[src/rtl/clk_div_multi.sv]
// Lock-gated multi-channel clock divider: per-channel divided clocks and
// single-cycle enables from one fast clock, with glitch-free ratio updates
// and a calibration slip for word alignment.
module clk_div_multi #(
  parameter int unsigned NUM_CH        = 2,
  parameter int unsigned DIV_W         = 8,
  parameter int unsigned DEFAULT_DIV   = 5,
  parameter int unsigned SETTLE_CYCLES = 16
) (
  input  logic                      clk,
  input  logic                      rst_n,
  input  logic                      lock_in,
  input  logic [NUM_CH*DIV_W-1:0]   div_ratio,
  input  logic                      load,
  input  logic                      calib,
  output logic [NUM_CH-1:0]         clk_out,
  output logic [NUM_CH-1:0]         ce_out,
  output logic                      ready
);

  localparam int unsigned SET_W = (SETTLE_CYCLES > 1) ? $clog2(SETTLE_CYCLES) : 1;
  localparam logic [SET_W-1:0] SET_LAST = SET_W'(SETTLE_CYCLES - 1);
  localparam logic [DIV_W-1:0] DEF_DIV  = DIV_W'(DEFAULT_DIV);

  typedef enum logic [1:0] {
    ST_IDLE   = 2'd0,
    ST_SETTLE = 2'd1,
    ST_RUN    = 2'd2
  } state_t;

  state_t            state, state_n;
  logic              sync1, sync2, lock_s;
  logic [SET_W-1:0]  settle_cnt, settle_cnt_n;

  logic [DIV_W-1:0]  cnt    [NUM_CH];
  logic [DIV_W-1:0]  cnt_n  [NUM_CH];
  logic [DIV_W-1:0]  act    [NUM_CH];
  logic [DIV_W-1:0]  act_n  [NUM_CH];
  logic [DIV_W-1:0]  shadow [NUM_CH];
  logic [NUM_CH-1:0] clk_n, ce_n;

  assign lock_s = sync2;

  // Two-flop synchroniser for the asynchronous PLL lock
  always_ff @(posedge clk or negedge rst_n) begin
    if (!rst_n) begin
      sync1 <= 1'b0;
      sync2 <= 1'b0;
    end else begin
      sync1 <= lock_in;
      sync2 <= sync1;
    end
  end

  // Lock FSM next-state: any loss of lock returns to IDLE
  always_comb begin
    state_n      = state;
    settle_cnt_n = settle_cnt;
    if (!lock_s) begin
      state_n      = ST_IDLE;
      settle_cnt_n = '0;
    end else begin
      case (state)
        ST_IDLE: begin
          state_n      = ST_SETTLE;
          settle_cnt_n = '0;
        end
        ST_SETTLE: begin
          if (settle_cnt == SET_LAST) state_n = ST_RUN;
          else settle_cnt_n = settle_cnt + SET_W'(1);
        end
        ST_RUN:  state_n = ST_RUN;
        default: state_n = ST_IDLE;
      endcase
    end
  end

  // Lock FSM state register and ready flag
  always_ff @(posedge clk or negedge rst_n) begin
    if (!rst_n) begin
      state      <= ST_IDLE;
      settle_cnt <= '0;
      ready      <= 1'b0;
    end else begin
      state      <= state_n;
      settle_cnt <= settle_cnt_n;
      ready      <= (state_n == ST_RUN);
    end
  end

  // Per-channel counter / ratio next-state and next outputs
  always_comb begin
    for (int i = 0; i < int'(NUM_CH); i++) begin
      cnt_n[i] = cnt[i];
      act_n[i] = act[i];
      clk_n[i] = 1'b0;
      ce_n[i]  = 1'b0;
      if (state_n != ST_RUN || state != ST_RUN) begin
        // Not running, or first RUN cycle: phase-align at zero with fresh ratio
        cnt_n[i] = '0;
        act_n[i] = shadow[i];
      end else if (calib) begin
        // Frozen cycle: counter holds, level holds, enable suppressed
        clk_n[i] = clk_out[i];
      end else if (act[i] <= DIV_W'(1) || cnt[i] == act[i] - DIV_W'(1)) begin
        cnt_n[i] = '0;
        act_n[i] = shadow[i];
      end else begin
        cnt_n[i] = cnt[i] + DIV_W'(1);
      end
      if (state_n == ST_RUN && !(state == ST_RUN && calib)) begin
        // High while 2*cnt < div, i.e. cnt < (div+1)>>1, without overflow
        ce_n[i]  = (act_n[i] != '0) && (cnt_n[i] == '0);
        clk_n[i] = ({cnt_n[i], 1'b0} < {1'b0, act_n[i]});
      end
    end
  end

  // Per-channel registers: counters, ratios and registered outputs
  always_ff @(posedge clk or negedge rst_n) begin
    if (!rst_n) begin
      for (int i = 0; i < int'(NUM_CH); i++) begin
        cnt[i]    <= '0;
        act[i]    <= DEF_DIV;
        shadow[i] <= DEF_DIV;
      end
      clk_out <= '0;
      ce_out  <= '0;
    end else begin
      for (int i = 0; i < int'(NUM_CH); i++) begin
        cnt[i] <= cnt_n[i];
        act[i] <= act_n[i];
        if (load) shadow[i] <= div_ratio[i*DIV_W +: DIV_W];
      end
      clk_out <= clk_n;
      ce_out  <= ce_n;
    end
  end

endmodule

[config.mk]
export PLATFORM = ihp-sg13g2
export DESIGN_NAME = clk_div_multi
export DESIGN_NICKNAME = d
export VERILOG_FILES = /design/src/rtl/clk_div_multi.sv
export SDC_FILE = /design/constraint.sdc
export NUM_CORES = 1
export LEC_CHECK = 0
export ABC_AREA = 1
export BUFFER_PORTS_ARGS = -buffer_cell sg13g2_buf_2
export CORE_MARGIN = 17
export CORE_UTILIZATION = 60
export DETAILED_ROUTE_END_ITERATION = 10
export PLACE_DENSITY = 0.9
export SETUP_SLACK_MARGIN = 0.1
export SLEW_MARGIN = 20
export SYNTH_ARGS = -nofsm -noshare
export SYNTH_HDL_FRONTEND = slang
export SYNTH_SLANG_ARGS = --single-unit
[constraint.sdc]
create_clock -name clk -period 2.5 [get_ports clk]
set_input_delay 0.375 -clock clk [delete_from_list [all_inputs] [get_ports clk]]
set_output_delay 0.375 -clock clk [all_outputs]
set_load 0.05 [all_outputs]
After elaboration in Yosys (flattened, before gate mapping)
Cells that the tools add are included.
{"block": "op_classes", "n_addsub": 5, "order_cmp": 4, "eq_ne": 11, "mux": 24, "n_reduce_logical": 14}
{"cell": "$mux 8", "n": 12}
{"cell": "$lt 9x8->1", "n": 2}
{"cell": "$add 8x1->8 const B", "n": 2}
{"cell": "$eq 8x8->1", "n": 2}
{"cell": "$le 8x1->1 const B", "n": 2}
{"cell": "$logic_not 8->1", "n": 2}
{"cell": "$reduce_bool 8->1", "n": 2}
{"cell": "$sub 8x1->8 const B", "n": 2}
{"cell": "$mux 4", "n": 2}
{"cell": "$pmux 4 s2", "n": 1}
{"cell": "$mux 1", "n": 6}
{"cell": "$ne 3x1->1 const B", "n": 2}
{"cell": "$pmux 2 s3", "n": 1}
{"cell": "$add 4x1->4 const B", "n": 1}
{"cell": "$eq 2x2->1 const B", "n": 2}
{"cell": "$eq 4x4->1 const B", "n": 1}
{"cell": "$logic_and 1x1->1", "n": 4}
{"cell": "$mux 2", "n": 2}
{"cell": "$ne 2x2->1 const B", "n": 2}
{"cell": "$logic_or 1x1->1", "n": 3}
{"cell": "$ne 3x3->1 const B", "n": 1}
{"cell": "$eq 2x1->1 const B", "n": 1}
{"cell": "$logic_not 2->1", "n": 1}
{"cell": "$reduce_and 2->1", "n": 1}
{"cell": "$logic_not 1->1", "n": 1}
{"block": "totals", "register_bits": 61, "inputBits": 21, "wordCells": 71}

Logic depth before layout (Yosys ltp)
Gate-level depths: netlist of run 1.
{"block": "logic_depth", "depth_word": 10, "ltp_mapped": 26}

Worst setup path after synthesis of run 1
OpenSTA, ideal clock, no wires.
{"block": "synth_timing", "path_type": "in2reg", "startpoint": "input calib", "endpoint": "register ce_out[0]", "arrival_time_ns": 1.619, "path_slack_ns": 0.756, "stages": 17, "path_buffers": 0, "path_cell_list": "nor2_1 -> inv_1 -> nor2_1 -> inv_1 -> nor2_1 -> inv_1 -> nor2_1 -> inv_1 -> nor2_1 -> inv_1 -> nor3_1 -> xor2_1 -> nand2_1 -> inv_1 -> nor4_1 -> nand4_1 -> a21oi_1"}
{"item": "start, declared", "line": "15", "text": "input logic calib,"}
{"item": "end signal, assigned", "line": "136", "text": "ce_out <= ce_n;"}
{"item": "end, declared", "line": "17", "text": "output logic [NUM_CH-1:0] ce_out,"}

==> results.toml, run 1 <==
[worst_setup_path]
cp.depth = 22
path_cells = "inv_2, nand3_1, nor2_2, nand2b_2, nand2b_1, xnor2_1, nand2_1, nor2_1, nand2_1, nand2_2, nand2_2, buf_1, a21oi_1, inv_1, a21oi_1, nand2_1, nand2_1, nand2_1, nand2_1, nand2_1, nand2_1, nand2_2"
crit_buf_inv = 3
critPathLaunchType = "register"
crit_type = "reg2reg"
timing.rr.start = "act[1]"
cp.required_ns = 2.71
worstSetupStartpoint = "act[1]"
crit_top_cell = "nand2_1"
critical_path.max_fanout = 8
rr_worst_depth = 22
cpLargestDelayFamily = "simple AND/OR/NAND/NOR gates"
slowest_stage = "dfrbpq_1"
cp-end-kind = "register"
slowest_delay_ns = 0.24
arrival_ns = 2.34

[run_status]
outcome = "finished, violations left"
violations = "max-fanout violations"

[min_path]
hold_class = "in2reg"
whs_path_depth = 1
hp-start = "lock_in"

[global_routing]
grt_pass1_vias = 2859
track_usage_pct = 8.36
grt_first_pass_wirelength_um = 16500
grt-ovfl-total = 0
grt_start_max_net_pins = 17
antenna_found_initial = 0

[clock_network]
clockRootBuffer = "buf_4"
cts.sinks = 60
clk_pin_slew_worst_paths_ns = 0.03
htreeDepth = 4
numCtsBuffers = 17
clockBufferDepth = 2
cts_tree = "built"
cts_hold_buf = 0
insertion_delay_ns = 0.33

[timing]
hold_violations = 0
drv_slew = 0
period_share_pct = 85.4
setup_slack_ns = 0.364
min_period_ns = 2.14
fmax_ghz = 0.468
hold_ws_ns = 0.142
tightest_slew_ns = 0.272
drv_fanout = 1
rsz0062_at_grt = "no"
setup_viol = 0
fin_skew_ns = 0.0141
tns_ns = 0
maxSlewHeadroom_pct = 89.2

[yosys]
synthTopCellsByArea = "dfrbpq_1 50%, nand2_1 10%, inv_1 6.7%, nor2_1 6.7%, xnor2_1 4.4%"
netlist_area_um2 = 5890
syn_inst = 415
ys_seq_elements = 60
syn_nets = 436
netlist.area_leader.share_pct = 49.9
seq_area_frac_synth_pct = 49.9
ys_warn_count = 1
syn_avg_cell_area_um2 = 14.2
yosysTopAreaCell = "dfrbpq_1"
ys_types = 26

[final_layout]
fin_nets = 492
diodes = 0
layout_common_cells = "85 x nand2_1, 76 x inv_1, 60 x dfrbpq_1"
area_delta_synth_final_pct = 12.3
layout-drive-gt1-share_pct = 12.7
final_common_cell = "nand2_1"

[pwr]
p_clk_share_pct = 33.1
seq_power_share_pct = 60.4
p_per_area_nw_per_um2 = 342
p_int_mw = 1.89
power_frac_comb_pct = 6.5
switching_share_pct = 16.5
irDropWorstVdd_mv = 13.5
switchingPower_mw = 0.373
p_leak_nw = 213

[floorplan]
die_h_um = 133
initial_core_util_pct = 63.3
die_area_um2 = 17700
rows = 25
io_pins = 26
die-width_um = 133
core_area_um2 = 9300
taps = 0

[place]
numPortBuffers = 25
dp_hpwl_um = 7900
pre_cts_slack_ns = 0.366
gp_congestion = 0.509

[route]
wire_per_inst_um = 21.4
drc = 0
avgViaCountPerCell = 5.99
routed_wl_um = 10100
drt_first_pass_iters = 4
postRouteAntennaNets = 0
vias = 2832
drt_iter0_drc = 178

[run]
drv_cap = 0
cells by family after synthesis:
| group | synth area share (%) |
|---|---|
| AND/OR/NAND/NOR | 28.2 |
| AO/OA/AOI/OAI | 6.99 |
| flip-flops | 49.9 |
| multiplexers | 1.54 |
| buffers and inverters | 8.14 |
| XOR/XNOR | 5.18 |
cell type report:
cell class / count / area (µm²)
clock buffers: 17 / 392
clock inverters: 4 / 21.8
fillers: 407 / 2690
inverters: 77 / 428
multi-input cells: 273 / 2480
flip-flops and latches: 60 / 2940
repair buffers: 42 / 356
sequential cells by signal, summed over array words and instances (netlist names):
register    cells
clk_out         2
sync1           1
cnt            16
act            16
ce_out          2
lock_s          1
shadow         16
state           1
ready           1
settle_cnt      4
path summary, 6_finish.rpt:
path / to / slack, ns
min reg2reg: lock_s / 0.20
max in group asynchronous: cnt[15] / 1.59
min in group asynchronous: shadow[4] / 0.29
min: sync1 / 0.14
max reg2reg: clk_out[1] / 0.36
max: clk_out[1] / 0.36
metrics by stage:
stage | instance area [µm²] | power, mW | util, % | cells
after floorplan | 5890 | 1.46 | - | 415
after global placement | 6180 | 1.51 | 66.5 | 451
after detailed placement | 6180 | 1.52 | 66.5 | 451
after CTS | 6600 | 2.27 | 70.9 | 472
after global routing | 6610 | 2.34 | 71.1 | 473
final | 6610 | 2.26 | 71.1 | 473
cell usage after synthesis, drive strengths merged:
cell type / n
nand2: 90
inv: 77
dfrbpq: 60
nor2: 56
nand3: 20
xnor2: 18
o21ai: 17
a21oi: 16
nor3: 15
a22oi: 9
nand2b: 6
buf: 5
mux2: 5
nand3b: 5
nand4: 5
nor4: 4
xor2: 3
nor2b: 2
a221oi: 1
and3: 1
metal layers:
metal	wire (µm)	up-vias	GRT usage [%]	share of wire, %
Metal1	-	1470	-	-
Metal2	4970	1257	20.7	49
Metal3	4490	96	13.4	44
Metal4	534	9	0.212	5.3
Metal5	104	-	0	1.0
power by group through the flow:
stage | Sequential (mW) | Clock (mW) | Combinational, mW
5_1_grt | 1.37 | 0.810 | 0.166
6_report | 1.36 | 0.747 | 0.147
2_1_floorplan | 1.37 | 0 | 0.0966
4_1_cts | 1.36 | 0.764 | 0.146
3_5_place_dp | 1.38 | 0 | 0.144
3_3_place_gp | 1.37 | 0 | 0.138
what timing repair did:
item / 4_1_cts / 5_1_grt
setup endpoints to repair: 0 / 2
resized for setup: 0 / 2
setup buffers: 0 / 1
hold endpoints to repair: 0 / 0
Power figures use the tool's default switching activity.
==> run 2, diff against run 1 <==
--- a/config.mk
+++ b/config.mk
@@ -5,12 +5,11 @@
 export SDC_FILE = /design/constraint.sdc
 export NUM_CORES = 1
 export LEC_CHECK = 0
-export ABC_AREA = 1
 export BUFFER_PORTS_ARGS = -buffer_cell sg13g2_buf_2
 export CORE_MARGIN = 17
-export CORE_UTILIZATION = 60
+export CORE_UTILIZATION = 61
 export DETAILED_ROUTE_END_ITERATION = 10
-export PLACE_DENSITY = 0.9
+export PLACE_DENSITY = 0.91
 export SETUP_SLACK_MARGIN = 0.1
 export SLEW_MARGIN = 20
 export SYNTH_ARGS = -nofsm -noshare
==> run 2 against run 1 <==
  * The run still ends with max-fanout violations unresolved
  * Critical path depth down 11
  * Via count increased by 8.4%
  * Non-clock buffer count increased by 11
  * Cell count down 4.0%
==> results.toml, run 2 <==
[run_status]
outcome = "finished, violations left"
violations = "max-fanout violations"

[yosys]
ys_warn_count = 1
netlist.area_leader.share_pct = 44.5
syn_nets = 433
ys_seq_elements = 60
synthTopCellsByArea = "dfrbpq_1 45%, mux2_1 6.9%, nor2_1 4.9%, o21ai_1 4.1%, a21oi_1 3.2%"
netlist_area_um2 = 6600
ys_types = 38
seq_area_frac_synth_pct = 44.5
synthFlopType = "dfrbpq_1"
syn_inst = 412
yosysTopAreaCell = "dfrbpq_1"
synth_most_common_cell = "dfrbpq_1"
ys_top_cells_by_count = "60 x dfrbpq_1, 45 x nor2_1, 30 x o21ai_1, 25 x mux2_1, 24 x nand2_1"
syn_avg_cell_area_um2 = 16.0

[timing]
fin_skew_ns = 0.00438
period_share_pct = 72.8
hold_violations = 0
tns_ns = 0
setup_viol = 0
min_period_ns = 1.82
drv_fanout = 1
rsz0062_at_grt = "no"
tightest_slew_ns = 0.300
maxSlewHeadroom_pct = 88.0
drv_slew = 0
setup_slack_ns = 0.679
fmax_ghz = 0.549

[clock_network]
clockRootBuffer = "buf_4"
htreeDepth = 4
clk_pin_slew_worst_paths_ns = 0.03
clockBufferDepth = 2
insertion_delay_ns = 0.33
postCtsSetupBuffers = 0
cts_tree = "built"
cts_hold_buf = 0
numCtsBuffers = 17
cts.sinks = 60
ctsResizeCount = 0

[route]
wire_per_inst_um = 24.5
wl_metal4_um = 487
metal3_length_um = 5040
drt_first_pass_iters = 4
routed_wl_um = 11100
avgViaCountPerCell = 6.76
postRouteAntennaNets = 0
maxUsedRoutingLayer = "Metal4"
drc = 0
wl_metal2_um = 5620
vias = 3071
drt_iter0_drc = 222

[place]
dp_hpwl_um = 8650
gp_congestion = 0.511
pre_cts_slack_ns = 0.599
placed_area_um2 = 6600
numPortBuffers = 25

[floorplan]
taps = 0
rows = 27
io_pins = 26
die-width_um = 138
die_h_um = 138
die_area_um2 = 19000
core_area_um2 = 10600
initial_core_util_pct = 62.4

[final_layout]
seq_area_um2 = 2940
layout_common_cells = "60 x dfrbpq_1, 45 x nor2_1, 30 x o21ai_1"
diodes = 0
final_common_cell = "dfrbpq_1"
fin_nets = 473
nFillCells = 506
reg.largest.list = "act: 16 flops, cnt: 16 flops, shadow: 16 flops"
multi_input_area_um2 = 3100
final_area_um2 = 7010
layout-drive-gt1-share_pct = 11.7
area_delta_synth_final_pct = 6.24

[global_routing]
grt-ovfl-total = 0
track_usage_pct = 8.32
antenna_found_initial = 0
grt_pass1_vias = 3116
grt_first_pass_wirelength_um = 18400
grt_start_max_net_pins = 17

[worst_setup_path]
slowest_delay_ns = 0.28
cp.required_ns = 2.71
crit_type = "reg2reg"
critPathLaunchType = "register"
slowest_stage = "dfrbpq_1"
crit_top_cell = "buf_1"
arrival_ns = 2.03
critical_path.max_fanout = 8
cp-end-kind = "register"
path_cells = "nor2b_2, and2_1, or2_1, nor2_1, nor4_1, nand3_1, nand2_2, buf_1, buf_1, buf_1, o21ai_1"

[pwr]
power_frac_comb_pct = 7.1
seq_power_share_pct = 59.8
switching_share_pct = 17.4
switchingPower_mw = 0.400
p_clk_share_pct = 33.1
p_total_mw = 2.30
irDropWorstVdd_mv = 3.13
p_int_mw = 1.90
p_per_area_nw_per_um2 = 329
p_leak_nw = 268

[min_path]
hold_class = "in2reg"

[run]
drv_cap = 0
-- run 2: changes by cell type in the layout (fill, tap and decap cells not counted), sizes merged, moves of 11 or more --
cell,before,now
o21ai,17,30
nor2b,2,13
mux2,5,25
inv,81,28
nand2,90,26
buf,59,70
-- run 2: final cells by class --
| type | instances | area share, % |
|---|---|---|
| Inverter | 24 | 1.89 |
| Timing Repair Buffer | 53 | 6.13 |
| Sequential cell | 60 | 41.9 |
| Clock buffer | 17 | 5.59 |
| Clock inverter | 4 | 0.311 |
| Multi-Input combinational cell | 296 | 44.2 |
-- run 2: final timing paths --
path	from	endpoint	slack, ns	cells past startpoint
setup / recovery	act[0]	act[3]	0.68	11
max in group asynchronous	rst_n	cnt[14]	1.57	4
hold reg to reg	sync1	lock_s	0.20	0
setup reg to reg	act[0]	act[3]	0.68	11
min in group asynchronous	rst_n	act[1]	0.26	1
hold / removal	lock_in	sync1	0.14	1
-- run 2: cell families (layout without fill, tap and decap cells) --
kind of cell,after synthesis,count (layout),synth area share (%)
compound gates,76,76,11.7
xor+xnor,20,20,4.40
mux,25,25,6.87
simple gates,175,175,23.9
flops,60,60,44.5
buf+inv,56,98,8.55
-- run 2: worst max-delay path, delay by kind of cell, from the launching register on --
family | cells | cell delay (ns)
flops | 1 | 0.28
simple gates | 7 | 0.88
compound gates | 1 | 0.08
buf+inv | 3 | 0.45
-- run 2: power by group through the flow --
stage               clock (mW)  combinational [mW]  sequential, mW
detailed placement           0               0.160            1.39
finish                   0.762               0.163            1.38
CTS                      0.770               0.161            1.38
global placement             0               0.152            1.39
floorplan                    0               0.135            1.37
global route             0.817               0.180            1.38
-- run 2: layer usage --
metal,global-route usage (%),vias up
Metal1,-,1546
Metal2,21.4,1422
Metal4,0.0488,0
Metal5,0,-
Metal3,12.9,103
-- run 2: through the flow --
stage	hold WS (ns)	utilization, %	cells
after detailed placement	0.188	62.3	433
after floorplan	0.184	-	412
after global routing	0.112	66.3	454
final	0.139	66.3	454
after global placement	0.191	62.3	433
after CTS	0.128	66.3	454
==> run 3, diff against run 2 <==
--- a/config.mk
+++ b/config.mk
@@ -5,11 +5,12 @@
 export SDC_FILE = /design/constraint.sdc
 export NUM_CORES = 1
 export LEC_CHECK = 0
+export ABC_AREA = 1
 export BUFFER_PORTS_ARGS = -buffer_cell sg13g2_buf_2
 export CORE_MARGIN = 17
-export CORE_UTILIZATION = 61
+export CORE_UTILIZATION = 60
 export DETAILED_ROUTE_END_ITERATION = 10
-export PLACE_DENSITY = 0.91
+export PLACE_DENSITY = 0.9
 export SETUP_SLACK_MARGIN = 0.1
 export SLEW_MARGIN = 20
 export SYNTH_ARGS = -nofsm -noshare
==> constraint.sdc (replaced) <==
create_clock -name clk -period 1.85 [get_ports clk]
set_input_delay 0.2775 -clock clk [delete_from_list [all_inputs] [get_ports clk]]
set_output_delay 0.2775 -clock clk [all_outputs]
set_load 0.05 [all_outputs]
==> run 3 against run 2 <==
  * The flow finishes with violations (max-fanout violations, negative setup slack)
  * Core utilization rose by 17 points
  * Critical path depth rose by 13
  * Critical path type unchanged
  * Count of clock-buffer cells in the layout is the same
==> results.toml, run 3 (synthesized netlist as in run 1, its figures left out) <==
[worst_setup_path]
crit_top_cell = "nand2_1"
cp.required_ns = 2.06
critPathLaunchType = "register"
arrival_ns = 2.41
critical_path.max_fanout = 3
cpLargestDelayFamily = "simple AND/OR/NAND/NOR gates"
slowest_stage = "dfrbpq_2"
slowest_delay_ns = 0.19
crit_type = "reg2reg"
crit_buf_inv = 4
path_cells = "inv_2, nand3_1, nor2_2, nand2b_2, buf_1, buf_1, nand2_1, xnor2_1, nor2_2, nand2_2, nand2_2, buf_1, nand3_1, nand2_1, nand2_1, nand2_1, nand2_1, nand2_1, nand2_1, nand2_1, nand2_1, nand2_2, nand2_2, nand2_2"
cp-end-kind = "register"

[floorplan]
io_pins = 26
initial_core_util_pct = 63.3
die_area_um2 = 17700
taps = 0
rows = 25
die-width_um = 133
core_area_um2 = 9300
die_h_um = 133

[timing]
tns_ns = -1.38
drv_slew = 0
hold_ws_ns = 0.0371
tightest_slew_ns = 0.274
fin_skew_ns = 0.00615
rsz0062_at_grt = "yes"
period_share_pct = 119
fmax_ghz = 0.454
setup_slack_ns = -0.354
min_period_ns = 2.20
setup_viol = 5
maxSlewHeadroom_pct = 89.1
hold_violations = 0
drv_fanout = 1

[global_routing]
grt-ovfl-total = 0
grt_first_pass_wirelength_um = 21700
track_usage_pct = 11.0
antenna_found_initial = 0
grt_start_max_net_pins = 17
grt_pass1_vias = 3295

[place]
dp_hpwl_um = 8880
gp_congestion = 0.510
placed_cells = 503
numPortBuffers = 25

[final_layout]
fin_nets = 581
layout-drive-gt1-share_pct = 27.0
layout_common_cells = "84 x buf_1, 70 x inv_1, 55 x dfrbpq_1"
post-route-util_pct = 83.0
nFillCells = 274
diodes = 0
fin_cells = 562
area_delta_synth_final_pct = 31.2
reg.largest.list = "act: 16 flops, cnt: 16 flops, shadow: 16 flops"
final_common_cell = "buf_1"

[route]
wl_metal2_um = 7260
metal3_length_um = 6260
routed_wl_um = 16400
drt_first_pass_iters = 5
postRouteAntennaNets = 0
wire_per_inst_um = 29.3
drt_iter0_drc = 470
drc = 0
avgViaCountPerCell = 6.72
vias = 3778
wl_metal4_um = 2840

[clock_network]
insertion_delay_ns = 0.34
clk_pin_slew_worst_paths_ns = 0.04
numCtsBuffers = 17
cts_tree = "built"
htreeDepth = 4
clockBufferDepth = 2
clockRootBuffer = "buf_4"
cts.sinks = 60

[pwr]
p_total_mw = 3.22
switchingPower_mw = 0.628
power_frac_comb_pct = 9.5
p_per_area_nw_per_um2 = 417
p_leak_nw = 174
p_clk_share_pct = 33.1
switching_share_pct = 19.5
irDropWorstVdd_mv = 7.55
p_int_mw = 2.59
seq_power_share_pct = 57.4

[run_status]
outcome = "finished, violations left"
violations = "max-fanout violations, negative setup slack"

[run]
drv_cap = 0

[min_path]
hold_class = "in2reg"
## run 3: cell types whose count changed in the layout (fill, tap and decap cells not counted), sizes merged, moves of 9 or more
cell and delta:
o21ai -13, or2 -9, buf +78, and2 -9, nor2b -11, inv +53
mux2 -20, nand2 +64, nor2 +10, a221oi -9
## run 3: path summary, 6_finish.rpt
check,startpoint,to,slack [ns],cells after the start
max,act[1],clk_out[1],-0.35,24
min,lock_in,sync1,0.04,1
max reg2reg,act[1],clk_out[1],-0.35,24
min reg2reg,sync1,lock_s,0.20,0
max in group asynchronous,rst_n,shadow[12],1.05,3
min in group asynchronous,rst_n,cnt[6],0.19,1
## run 3: cell type report
class	instances	area (µm²)	share of cell area [%]
Clock buffer	17	392	5.08
Clock inverter	4	21.8	0.282
Inverter	77	450	5.83
Multi-Input combinational cell	273	2760	35.7
Sequential cell	60	2950	38.2
Timing Repair Buffer	131	1150	14.9
## run 3: timing repair
item,4_1_cts,5_1_grt
hold buffers,0,0
setup buffers,20,18
setup endpoints to repair,4,29
hold endpoints to repair,0,0
pin swaps,21,31
gates resized for setup,31,70
## run 3: power groups by stage
stage	sequential (mW)	clock [mW]	combinational, mW
after global placement	1.85	0	0.210
after floorplan	1.85	0	0.131
after CTS	1.84	1.05	0.248
after detailed placement	1.85	0	0.224
after global routing	1.85	1.14	0.331
final	1.85	1.07	0.307
## run 3: worst reg2reg max path, stage by stage, from the launching register on
cell,delay (ns)
dfrbpq_2,0.19
inv_2,0.03
nand3_1,0.16
nor2_2,0.13
nand2b_2,0.08
buf_1,0.08
buf_1,0.07
nand2_1,0.06
xnor2_1,0.10
nor2_2,0.08
nand2_2,0.05
nand2_2,0.04
buf_1,0.12
nand3_1,0.12
nand2_1,0.13
nand2_1,0.10
nand2_1,0.06
nand2_1,0.09
nand2_1,0.06
nand2_1,0.06
nand2_1,0.04
nand2_1,0.07
nand2_2,0.05
nand2_2,0.07
nand2_2,0.06
## run 3: through the flow
stage / instance area [µm²] / setup slack (ns)
2_1_floorplan: 5890 / 0.125
3_3_place_gp: 6570 / -0.0450
3_5_place_dp: 6570 / -0.187
4_1_cts: 7280 / -0.0662
5_1_grt: 7720 / -0.483
6_report: 7720 / -0.354
## run 3: per-layer routing
| metal | part of all wire, % | track usage, % | vias up |
|---|---|---|---|
| Metal5 | 0.49 | 0 | - |
| Metal4 | 17 | 1.88 | 18 |
| Metal3 | 38 | 15.6 | 388 |
| Metal2 | 44 | 28.5 | 1728 |
| Metal1 | - | - | 1644 |
